**src/rtl/serial_adder_ctrl.sv**
```systemverilog
// Bit-serial adder: one full-adder slice (two half adders, carries ORed) is
// sequenced LSB first over WIDTH clocks; the result is published on completion.
module serial_adder_ctrl #(
  parameter int WIDTH = 8
) (
  input  logic             clk,
  input  logic             rst_n,
  input  logic             start,
  input  logic [WIDTH-1:0] a,
  input  logic [WIDTH-1:0] b,
  output logic             busy,
  output logic             done,
  output logic [WIDTH-1:0] sum,
  output logic             cout
);

  localparam int CNT_W = $clog2(WIDTH) + 1;
  localparam logic [CNT_W-1:0] LAST_BIT = CNT_W'(WIDTH - 1);

  typedef enum logic [1:0] {
    S_IDLE,
    S_RUN,
    S_DONE
  } state_t;

  state_t           state;
  logic [WIDTH-1:0] a_sh;
  logic [WIDTH-1:0] b_sh;
  logic [WIDTH-1:0] res;
  logic             carry;
  logic [CNT_W-1:0] cnt;

  logic             ha1_s, ha1_c, ha2_s, ha2_c, slice_c;
  logic [WIDTH-1:0] res_next;

  // Full-adder slice built from two half adders on the current LSBs.
  assign ha1_s    = a_sh[0] ^ b_sh[0];
  assign ha1_c    = a_sh[0] & b_sh[0];
  assign ha2_s    = ha1_s ^ carry;
  assign ha2_c    = ha1_s & carry;
  assign slice_c  = ha1_c | ha2_c;
  assign res_next = {ha2_s, res[WIDTH-1:1]};

  // NOTE: every register here uses non-blocking assignment so all state
  // advances together on the edge, independent of statement order.
  always_ff @(posedge clk or negedge rst_n) begin
    if (!rst_n) begin
      // NOTE: all datapath registers are reset, not just control, so an
      // aborted operation leaves no stale operand or result bits behind.
      state <= S_IDLE;
      a_sh  <= '0;
      b_sh  <= '0;
      res   <= '0;
      carry <= 1'b0;
      cnt   <= '0;
      busy  <= 1'b0;
      done  <= 1'b0;
      sum   <= '0;
      cout  <= 1'b0;
    end else begin
      case (state)
        S_IDLE: begin
          done <= 1'b0;
          if (start) begin
            a_sh  <= a;
            b_sh  <= b;
            carry <= 1'b0;
            cnt   <= '0;
            busy  <= 1'b1;
            state <= S_RUN;
          end
        end
        S_RUN: begin
          a_sh  <= a_sh >> 1;
          b_sh  <= b_sh >> 1;
          carry <= slice_c;
          res   <= res_next;
          cnt   <= cnt + CNT_W'(1);
          // Publish on the edge that consumes the MSB so sum is valid in DONE.
          if (cnt == LAST_BIT) begin
            sum   <= res_next;
            cout  <= slice_c;
            done  <= 1'b1;
            state <= S_DONE;
          end
        end
        S_DONE: begin
          done  <= 1'b0;
          busy  <= 1'b0;
          state <= S_IDLE;
        end
        default: begin
          done  <= 1'b0;
          busy  <= 1'b0;
          state <= S_IDLE;
        end
      endcase
    end
  end

endmodule

```
**config.mk**
```make
export PLATFORM = asap7
export DESIGN_NAME = serial_adder_ctrl
export DESIGN_NICKNAME = d
export VERILOG_FILES = /design/src/rtl/serial_adder_ctrl.sv
export SDC_FILE = /design/constraint.sdc
export NUM_CORES = 1
export LEC_CHECK = 0
export ABC_AREA = 1
export BUFFER_PORTS_ARGS = -buffer_cell BUFx2_ASAP7_75t_R
export CORE_MARGIN = 2.5
export CORE_UTILIZATION = 42
export CORNER = BC
export DETAILED_ROUTE_END_ITERATION = 8
export GPL_ROUTABILITY_DRIVEN = 1
export PLACE_DENSITY = 0.72
export RECOVER_POWER = 50
export SLEW_MARGIN = 5
export SYNTH_ARGS = -nofsm -noshare
export SYNTH_HDL_FRONTEND = slang
export SYNTH_SLANG_ARGS = --single-unit
```
**constraint.sdc**
```tcl
# times in ps, capacitances in fF
create_clock -name clk -period 180 [get_ports clk]
set_input_delay 27 -clock clk [delete_from_list [all_inputs] [get_ports clk]]
set_output_delay 27 -clock clk [all_outputs]
set_load 5 [all_outputs]
```
### Yosys cells after proc, flatten, opt, wreduce, memory -nomap -nowiden

Cells that the tools add are included.

* register bits after elaboration: 42
* output and inout bits: 11

* mux-type cells: 15
* $add $sub $neg: 1
* reduce and logical (&&, ||, !) cells: 6
* equal/unequal tests: 4
* bitwise operators: 6

Operator list (number)
* $pmux 8 s2: 2
* $mux 8: 2
* $pmux 4 s2: 1
* $reduce_and 2->1: 4
* $add 4x1->4 const B: 1
* $eq 4x3->1 const B: 1
* $mux 1: 4
* $mux 2: 2
* $mux 4: 1
* $ne 2x2->1 const B: 2
* $pmux 1 s2: 2
* $pmux 2 s2: 1
* $and 1x1->1: 2
* $eq 2x1->1 const B: 1
* $logic_not 2->1: 1
* $reduce_bool 2->1: 1
* $xor 1x1->1: 2
* $not 1->1: 1
* $or 1x1->1: 1

### Depth between registers and ports, before layout

Gate-level depths: netlist (run 1).

* word-level depth: 4
* gate-level depth with buffers: 6
* gate-level depth less buffers: 5

### Worst setup path before layout (run 1)

No wires, ideal clock.

* path type: reg2reg
* from: register state[0]
* to: register a_sh[1]
* data required time: 164.9 ps
* cell stages (with the launch flop): 7
* setup time: 15.1 ps
* setup slack: 27.8 ps
* arrival time: 137.1 ps
* cell sequence: DFFASRHQNx1 > INVx2 > NAND2x2 > BUFx3 > NOR2x1 > NOR2x1 > AOI21x1

* longest elaborated chain between the ends: 3
* elaborated cells on any way between the ends: 6
* classes of those cells: eq/ne (2); mux (1); reduce/logical (3)

RTL lines
* from (decl): RTL line 26 `state_t state;`
* from (signal assigned): RTL line 50 `state <= S_IDLE;`
* from (signal assigned): RTL line 70 `state <= S_RUN;`
* from (signal assigned): RTL line 84 `state <= S_DONE;`
* $eq 2x1->1 / $logic_not 2->1 (equally long branches): RTL line 61 `case (state)`
* $reduce_bool 2->1 (no source line) / $ne 2x2->1 (equally long branches)
* $reduce_and 2->1 (no source line)
* to (signal assigned): RTL line 74 `a_sh <= a_sh >> 1;`
* to (decl): RTL line 27 `logic [WIDTH-1:0] a_sh;`

Several ways; a longest one is shown, not always the timed one.
A chain may end at the register's enable or synchronous reset.

### Worst setup path in the final report (run 1)

* from: register state[1]
* to: register b_sh[2]

* longest elaborated chain between the ends: 3
* elaborated cells on any way between the ends: 6
* classes of those cells: eq/ne (2); mux (1); reduce/logical (3)

RTL lines
* $eq 2x1->1 / $logic_not 2->1 (equally long branches): RTL line 61
* $reduce_bool 2->1 (no source line) / $ne 2x2->1 (equally long branches)
* $reduce_and 2->1 (no source line)
* to (signal assigned): RTL line 75 `b_sh <= b_sh >> 1;`
* to (decl): RTL line 28 `logic [WIDTH-1:0] b_sh;`

Several ways; a longest one is shown, not always the timed one.

==> results of run 1 <==
[critical path, cell delays in order (launching register included)]
cell and delay [ps]:
DFFASRHQNx1 61, OAI21x1 17, BUFx2 35, AND2x2 26, AOI21x1 9
[layout make-up]
type,count,area [um2],area share (%)
clock buffer,6,0.5978,1.552
clock inverter,2,0.1458,0.3785
inverter,34,1.545,4.012
multi-input combinational,137,14.13,36.68
sequential,41,15.54,40.35
tap,62,1.808,4.693
tie,41,1.793,4.656
timing repair buffer,38,2.960,7.684
[kinds of logic (layout without fill, tap and decap cells)]
| group | count (synthesis) | in the layout | share of synthesized area, % |
|---|---|---|---|
| AO/OA/AOI/OAI | 56 | 56 | 18.82 |
| XOR/XNOR | 1 | 1 | 0.4917 |
| adder cells (fa/ha/maj) | 1 | 1 | 0.6258 |
| buffers and inverters | 45 | 80 | 8.896 |
| flip-flops | 41 | 41 | 47.65 |
| other | 1 | 41 | 0.1341 |
| AND/OR/NAND/NOR | 79 | 79 | 23.38 |
[per-stage QoR]
stage / cell area (um2) / utilization (%)
final: 38.52 / 52.61
after global routing: 38.52 / 52.61
after floorplan: 34.37 / -
after CTS: 38.56 / 52.67
after detailed placement: 37.67 / 51.45
after global placement: 37.67 / 51.45
[registers in the layout, summed over array words and instances (netlist names)]
| signal | count |
|---|---|
| busy | 1 |
| cnt | 4 |
| a_sh | 8 |
| res | 7 |
| b_sh | 8 |
| done | 1 |
| cout | 1 |
| sum | 8 |
| carry | 1 |
| state | 2 |
[cells in the final DEF (no fill, tap or decap)]
cell type,Yosys,routed
AND3x1,1,1
AOI21x1,14,14
NAND2x1,19,19
INVx2,2,1
AO21x2,4,4
NAND2x2,1,1
AND2x2,12,12
BUFx3,3,3
AO21x1,6,6
OA21x2,15,15
BUFx6f,1,2
INVx3,0,2
NOR2x1,37,37
DFFASRHQNx1,41,41
INVx4,1,1
BUFx12,0,1
AO22x1,4,4
TIEHIx1,1,41
FAx1,1,1
INVx1,31,32
NAND3x1,9,9
BUFx2,4,38
OAI21x1,13,13
XOR2x2,1,1
[where the power goes]
part	internal (mW)	switching, mW	leakage, nW
Sequential	0.550	0.0953	4.61
Combinational	0.385	0.592	12.3
Clock	0.0817	0.118	0.544
Total	1.02	0.806	17.4
[layer usage]
layer | global-route usage, % | vias up | routed length [um]
M7 | 0 | - | 0
M6 | 0 | 0 | 0
M5 | 2.974 | 0 | 59
M4 | 0.9397 | 43 | 32
M3 | 6.916 | 92 | 262
M2 | 7.818 | 1073 | 214
M1 | - | 800 | -
[how the worst max path moves through the flow]
stage,start,end,slack [ps],depth (start not counted)
floorplan,state[0],a_sh[1],28,6
global placement,state[1],a_sh[5],28,5
detailed placement,state[1],a_sh[5],27,5
CTS,state[1],sum[5],22,4
global route,state[1],b_sh[6],9,4
finish,state[1],b_sh[2],17,4
==> impl_results.md, run 1 <==
- Synthesized area: 32.62 um2
- Post-Layout Cell Count: 361
- Area leader, netlist: DFFASRHQNx1
- Placement-stage worst setup slack: 26.52 ps
- Min-Delay Startpoint: b[1]
- Skew-Pair Late Insertion Delay: 41 ps
- Power per cell area: 47320 nW/um2
- Row count: 31
- Post-CTS setup buffer count: 0
- Final Max Slew Viols: 0
- IO Count: 30
- Routed wire length per instance: 1.576 um
- Fill cells: 423
- Sequential share of the synthesized area: 47.65%
- Unrepaired setup endpoints after global routing: false
- Via count: 2008
- Max cap viols: 0
- Die W: 13.81 um
- CP max FO: 20
- Worst Hold End: b_sh[1]
- Synthesized area per cell: 0.1456 um2
- Share of cells above drive strength 1: 27.09%
- Die ar.: 190.8 um2
- Critical R2R Launch: state[1]
- Core Box Area: 73.22 um2
- Worst path required time: 207 ps
- Most frequent cells after synthesis: 41 x DFFASRHQNx1, 37 x NOR2x1, 31 x INVx1, 19 x NAND2x1, 15 x OA21x2
- CTS root buf: BUFx2
- Post-synth cell types: 24
- Critical Path Sink Type: register
- Achievable Freq: 6.129 GHz
- Global-route wire length before repair: 934 um
- Post_cts resized: 0
- Hold-fix buffers at CTS: 2
- Hold crit path type: in -> reg
- I/O Buffers: 29
- Mapped Cells: 224
- Final setup vio count: 0
- Vias in the first global route: 1888
- Synth top area share: 47.65%
- Num CTS Buffers: 5
- DP HPWL: 423.8 um
- Leakage: 17.43 nW
- Peak supply drop: 10.45 mV
- R2R cell count: 4
- CP arrival: 190 ps
- Crit start category: register
- Critical path class: reg -> reg
- Setup_tns: 0 ps
- CTS max path bufs: 2
- Initial DRC Count: 66
- Minimum hold slack: 6.211 ps
- Diode count: 0
- Clk sinks: 41
- Asr flop ratio synth: 100.0%
- Total Routing Usage GR: 3.782%
- Capturing point of the worst reg2reg path: b_sh[2]
- Synthesized flop and latch total: 41
- Min cycle time layout: 163.2 ps
- CTS tree: done
- Post-Route WL: 569 um
- Top FF cell, synth: DFFASRHQNx1
- Router iterations before antenna repair: 4
- CTS HTree Levels: 2
- Hold Fails Final Rpt: 0
- Outcome: completed
- Residual DRC: 0
- Tot Pwr: 1.823 mW
- Hold Path Depth: 4
- Placed cell count: 351
- Slew HR: 57.64%
- Final clock skew: 4.518 ps
- Routability cong.: 0.5173
- Largest cells by area after synthesis: DFFASRHQNx1 48%, NOR2x1 9.9%, NAND2x1 5.1%
- Syn. warnings: 1
- Largest net degree at the start of global routing: 42
- Crit share post-route: 90.65%
- Detailed-route vias per instance: 5.562
- Die Span Y: 13.81 um
- Area delta synth->final: 18.11%
- Reg2Reg Setup Slack: 17 ps
- Starting density of the core: 44.54%
- Worst-Margin Slew: 135.5 ps
- Total grt overflow: 0
- Reg clk slew, reported paths: 30 ps
- Most frequent cell after synthesis: DFFASRHQNx1
- ANT nets after route: 0
- Final Net Count: 318
- Final worst setup slack: 16.84 ps
No activity file was read; power rests on OpenSTA's default activity.
==> run 2: changes to the inputs <==
- ABC_AREA: 1 -> unset
- CTS_CLUSTER_DIAMETER: unset -> 20
- PLACE_DENSITY: 0.72 -> 0.73
==> run 2 against run 1 <==
Synthesized cell count shrank 12%. Highest routed layer unchanged. Clock power shrank 19%. Global-route usage shrank 0.10 points. Non-clock buffer count grew 6.
==> impl_results.md, run 2 <==
- Outcome: completed
- Peak supply drop: 9.277 mV
- Crit share post-route: 91.67%
- Area leader, netlist: DFFASRHQNx1
- Asr flop ratio synth: 100.0%
- CTS root buf: BUFx2
- Worst Hold End: b_sh[7]
- Leakage: 16.28 nW
- Placement-stage worst setup slack: 20.93 ps
- Post-synth cell types: 31
- Die W: 13.54 um
- Reg clk slew, reported paths: 25 ps
- Routability cong.: 0.5311
- Core Box Area: 68.67 um2
- Final clock skew: 3.265 ps
- CTS HTree Levels: 2
- Final worst setup slack: 14.99 ps
- Critical R2R Launch: state[1]
- Routed wire length per instance: 1.662 um
- Flop pwr share: 38.7%
- Clk sinks: 41
- Syn. warnings: 1
- Crit start category: register
- Mapped Cells: 197
- Unrepaired setup endpoints after global routing: false
- Sequential Area: 15.54 um2
- CP arrival: 191 ps
- Global-route wire length before repair: 879 um
- Reg2Reg Setup Slack: 15 ps
- Global routing's busiest layer: M2
- Setup_tns: 0 ps
- Minimum hold slack: 9.618 ps
- Residual DRC: 0
- Post_cts resized: 0
- Worst-Margin Slew: 134.9 ps
- Total Routing Usage GR: 3.679%
- Share of cells above drive strength 1: 30.26%
- Min-Delay Startpoint: b[7]
- Final setup vio count: 0
- Min cycle time layout: 165.0 ps
- Slew HR: 57.84%
- Global routing usage on M3: 7.091%
- Hold Path Depth: 3
- Area delta synth->final: 19.75%
- Top Registers: a_sh (8), b_sh (8), sum (8)
- Clock share of power: 9.2%
- Skew-Pair Late Insertion Delay: 38 ps
- R2R cell count: 4
- Final Util: 53.42%
- Synth top area share: 50.74%
- Hold Fails Final Rpt: 0
- Top FF cell, synth: DFFASRHQNx1
- IO Count: 30
- Most frequent cell after synthesis: DFFASRHQNx1
- Total grt overflow: 0
- ANT nets after route: 0
- Commonest non-fill, non-tap cells in the layout: 41 x DFFASRHQNx1, 41 x TIEHIx1, 40 x BUFx2
- Largest net degree at the start of global routing: 42
- Critical path class: reg -> reg
- Via count: 2097
- Starting density of the core: 44.61%
- Most frequent cells after synthesis: 41 x DFFASRHQNx1, 33 x INVx1, 23 x AND3x1, 17 x AOI21x1, 17 x OA21x2
- Synthesized flop and latch total: 41
- Achievable Freq: 6.060 GHz
- Final Max Slew Viols: 0
- CTS max path bufs: 2
- CTS tree: done
- Die Span Y: 13.54 um
- Worst path required time: 206 ps
- Die ar.: 183.3 um2
- Vias in the first global route: 1818
- P_sw: 0.6888 mW
- Synthesized area: 30.63 um2
- Router iterations before antenna repair: 5
- Initial DRC Count: 50
- Sequential share of the synthesized area: 50.74%
- Combinational Power Share: 52.1%
- Internal Power: 1.071 mW
- Synthesized area per cell: 0.1555 um2
- M2 Usage GRT: 7.822%
- Diode count: 0
- Final Net Count: 290
- Row count: 30
- Fill cells: 391
- Hold crit path type: in -> reg
- Critical Path Sink Type: register
- Power per cell area: 47970 nW/um2
- M4 usage: 1.575%
- I/O Buffers: 29
- CP max FO: 22
- Largest cells by area after synthesis: DFFASRHQNx1 51%, AO221x1 6.7%, AND3x1 6.6%
- Detailed-route vias per instance: 6.335
- Worst setup path start: state[1]
- Max cap viols: 0
- DP HPWL: 405.5 um
- Num CTS Buffers: 5
- Post-Route WL: 550 um
- Area of the multi-input gates: 11.81 um2
- Capturing point of the worst reg2reg path: cnt[1]
- Net Sw Frac: 39.14%
run 2: per-layer routing:
layer	wire length, um	share of wire [%]
M4	56	10
M3	263	48
M7	0	0
M6	0	0
M2	198	36
M5	31	5.6
run 2: cell type report:
| cell class | count | share of cell area [%] |
|---|---|---|
| inverters | 35 | 4.491 |
| clock buffers | 8 | 1.590 |
| repair buffers | 44 | 9.698 |
| well taps | 60 | 4.769 |
| flip-flops and latches | 41 | 42.37 |
| tie cells | 41 | 4.889 |
| multi-input cells | 102 | 32.19 |
run 2: worst max-delay path, cell delays in order, from the launching register on:
cell and delay, ps:
DFFASRHQNx1 59, BUFx6f 24, BUFx6f 21, AND3x1 25, OA31x2 20
run 2: cells by family (layout without fill, tap and decap cells):
logic type	Yosys count	count (layout)	synth area share [%]
adder cells (fa/ha/maj)	1	1	0.6663
buffers and inverters	53	87	10.57
AO/OA/AOI/OAI	59	59	24.32
other	1	41	0.1428
flip-flops	41	41	50.74
AND/OR/NAND/NOR	42	42	13.56
run 2: power groups by stage:
stage / clock network (mW) / registers, mW / logic (mW)
final: 0.161 / 0.682 / 0.917
after CTS: 0.165 / 0.682 / 0.921
after detailed placement: 0 / 0.695 / 0.919
after global routing: 0.175 / 0.691 / 0.960
after floorplan: 0 / 0.687 / 0.786
after global placement: 0 / 0.691 / 0.908
run 2: repair_timing:
action / 4_1_cts / 5_1_grt
hold buffers: 2 / 0
setup buffers: 0 / 0
hold endpoints to repair: 2 / 0
run 2: metrics by stage:
stage | total power, mW | cells | instance area (um2)
floorplan | 1.473 | 237 | 32.38
global placement | 1.599 | 321 | 35.97
detailed placement | 1.613 | 321 | 35.97
CTS | 1.769 | 331 | 36.70
global route | 1.826 | 331 | 36.68
finish | 1.760 | 331 | 36.68
run 2: worst max path at each step:
stage	cells after the start	endpoint	slack (ps)
after CTS	4	cnt[1]	17
after detailed placement	4	cnt[1]	21
after floorplan	4	a_sh[6]	21
after global placement	4	cnt[1]	23
final	4	cnt[1]	15
after global routing	4	cnt[1]	11
==> run 3: changes to the inputs <==
- HOLD_SLACK_MARGIN: unset -> 12.0
- PLACE_DENSITY: 0.73 -> 0.61
==> run 3 against run 2 <==
Worst setup slack worse by 7.7 ps. Hold slack better by 8.1 ps. Total power is 1.1% higher. Core utilization is 0.25 points higher. Non-clock buffer count is 1 higher. Clock power is 17% higher. Die area stayed put. Critical path type unchanged. Combinational power is 1% lower. Sequential power hardly changed. Final cell count is 0.30% higher. Global-route usage is 0.14 points higher. First-iteration DRC count grew to 2.8 times the previous value.
==> impl_results.md, run 3 (same netlist as run 2, synthesis figures left out) <==
- Post_cts resized: 0
- Global-route wire length before repair: 916 um
- Fill cells: 383
- Net Sw Frac: 39.38%
- DRT M2 WL: 224 um
- Hold-fix buffers at CTS: 5
- Starting density of the core: 44.61%
- Worst path required time: 207 ps
- CTS HTree Levels: 2
- Internal Power: 1.079 mW
- Post-Layout Cell Count: 332
- Final Max Slew Viols: 0
- Achievable Freq: 5.790 GHz
- M4 wire length: 47 um
- Peak supply drop: 10.32 mV
- Top Registers: a_sh (8), b_sh (8), sum (8)
- Unrepaired setup endpoints after global routing: false
- Reg2Reg Setup Slack: 7 ps
- CTS root buf: BUFx2
- CP Cell Sequence: NAND2x2 -> AO221x1 -> OA21x2
- Largest net degree at the start of global routing: 42
- Slowest-stage cell, CP: DFFASRHQNx1
- Slew HR: 58.25%
- Die Span Y: 13.54 um
- Area delta synth->final: 20.32%
- Critical Path Sink Type: register
- Crit share post-route: 95.95%
- Vias in the first global route: 1853
- Hold crit path type: in -> async
- CP bufs+invs: 0
- Skew-Pair Late Insertion Delay: 40 ps
- CTS max path bufs: 2
- Row count: 30
- P_sw: 0.7008 mW
- Worst path top cell family by delay: flip-flops
- Outcome: completed
- Router iterations before antenna repair: 4
- Max incr delay on CP: 70 ps
- Leakage: 16.31 nW
- Routed wire length per instance: 1.699 um
- Final setup vio count: 0
- Routability cong.: 0.5130
- Core Box Area: 68.67 um2
- Post-CTS setup buffer count: 0
- Setup_tns: 0 ps
- Num CTS Buffers: 5
- Residual DRC: 0
- CP arrival: 200 ps
- Die ar.: 183.3 um2
- CP max FO: 18
- Die W: 13.54 um
- Critical path class: reg -> reg
- Total Routing Usage GR: 3.816%
- Post-Route WL: 564 um
- Sequential Area: 15.54 um2
- DP HPWL: 411.7 um
- Final Net Count: 291
- CTS tree: done
- Flop pwr share: 38.5%
- Final clock skew: 3.891 ps
- ANT nets after route: 0
- Capturing point of the worst reg2reg path: b_sh[3]
- Clk sinks: 41
- Max cap viols: 0
- Total grt overflow: 0
- R2R cell count: 3
- Worst-Margin Slew: 133.6 ps
- Clock share of power: 10.6%
- Combinational Power Share: 51.0%
- Detailed-route vias per instance: 6.358
- Hold Fails Final Rpt: 0
- Reg clk slew, reported paths: 30 ps
- Power per cell area: 48290 nW/um2
- Critical R2R Launch: state[1]
- Area of the multi-input gates: 11.81 um2
- Commonest non-fill, non-tap cells in the layout: 41 x DFFASRHQNx1, 41 x TIEHIx1, 39 x BUFx2
- Share of cells above drive strength 1: 30.51%
- I/O Buffers: 29
- Diode count: 0
- Via count: 2111
- Crit start category: register
- Min cycle time layout: 172.7 ps
- IO Count: 30
- M3 Wirelength: 260 um
- Initial DRC Count: 140
- Placed cell count: 319
==> run 3: layout make-up <==
cell class / instances / share of cell area, %
Sequential cell: 41 / 42.17
Tap cell: 60 / 4.747
Multi-Input combinational cell: 102 / 32.04
Clock inverter: 2 / 0.4351
Timing Repair Buffer: 45 / 9.810
Clock buffer: 6 / 1.464
Tie cell: 41 / 4.866
Inverter: 35 / 4.470
==> run 3: power groups by stage <==
stage / logic, mW / clock network (mW) / registers, mW
final: 0.907 / 0.188 / 0.685
after global routing: 0.959 / 0.200 / 0.695
after CTS: 0.916 / 0.190 / 0.686
after detailed placement: 0.912 / 0 / 0.698
after global placement: 0.908 / 0 / 0.697
after floorplan: 0.786 / 0 / 0.687
==> run 3: worst reg2reg max path: cells and delay by family (launching register included) <==
family,cells,stage delay [ps]
compound gates,2,50
simple gates,1,40
flops,1,70
==> run 3: through the flow <==
step           setup slack (ps)  power (mW)  hold WS (ps)  util, %  cell area [um2]
2_1_floorplan             21.02       1.473         10.10        -            32.38
3_3_place_gp              12.21       1.605         38.53    52.12            35.79
3_5_place_dp              11.20       1.610         38.56    52.12            35.79
4_1_cts                   8.749       1.792         17.91    53.67            36.86
5_1_grt                   1.972       1.854         17.72    53.67            36.86
6_report                  7.292       1.780         17.68    53.67            36.86
==> run 3: worst max-delay path by stage <==
stage	startpoint	to	slack (ps)	depth (start not counted)
6_report	state[1]	b_sh[3]	7	3
5_1_grt	state[1]	b_sh[5]	2	3
4_1_cts	state[1]	cnt[3]	9	5
3_5_place_dp	state[1]	cnt[3]	11	5
3_3_place_gp	state[1]	cnt[3]	12	5
2_1_floorplan	state[0]	a_sh[6]	21	4
==> run 3: routing by layer <==
layer | share of wire, % | global-route usage [%] | up-vias
M1 | - | - | 798
M2 | 40 | 8.462 | 1170
M3 | 46 | 7.157 | 113
M4 | 8.3 | 1.531 | 30
M5 | 5.5 | 1.515 | 0
M6 | 0 | 0 | 0
M7 | 0 | 0 | -
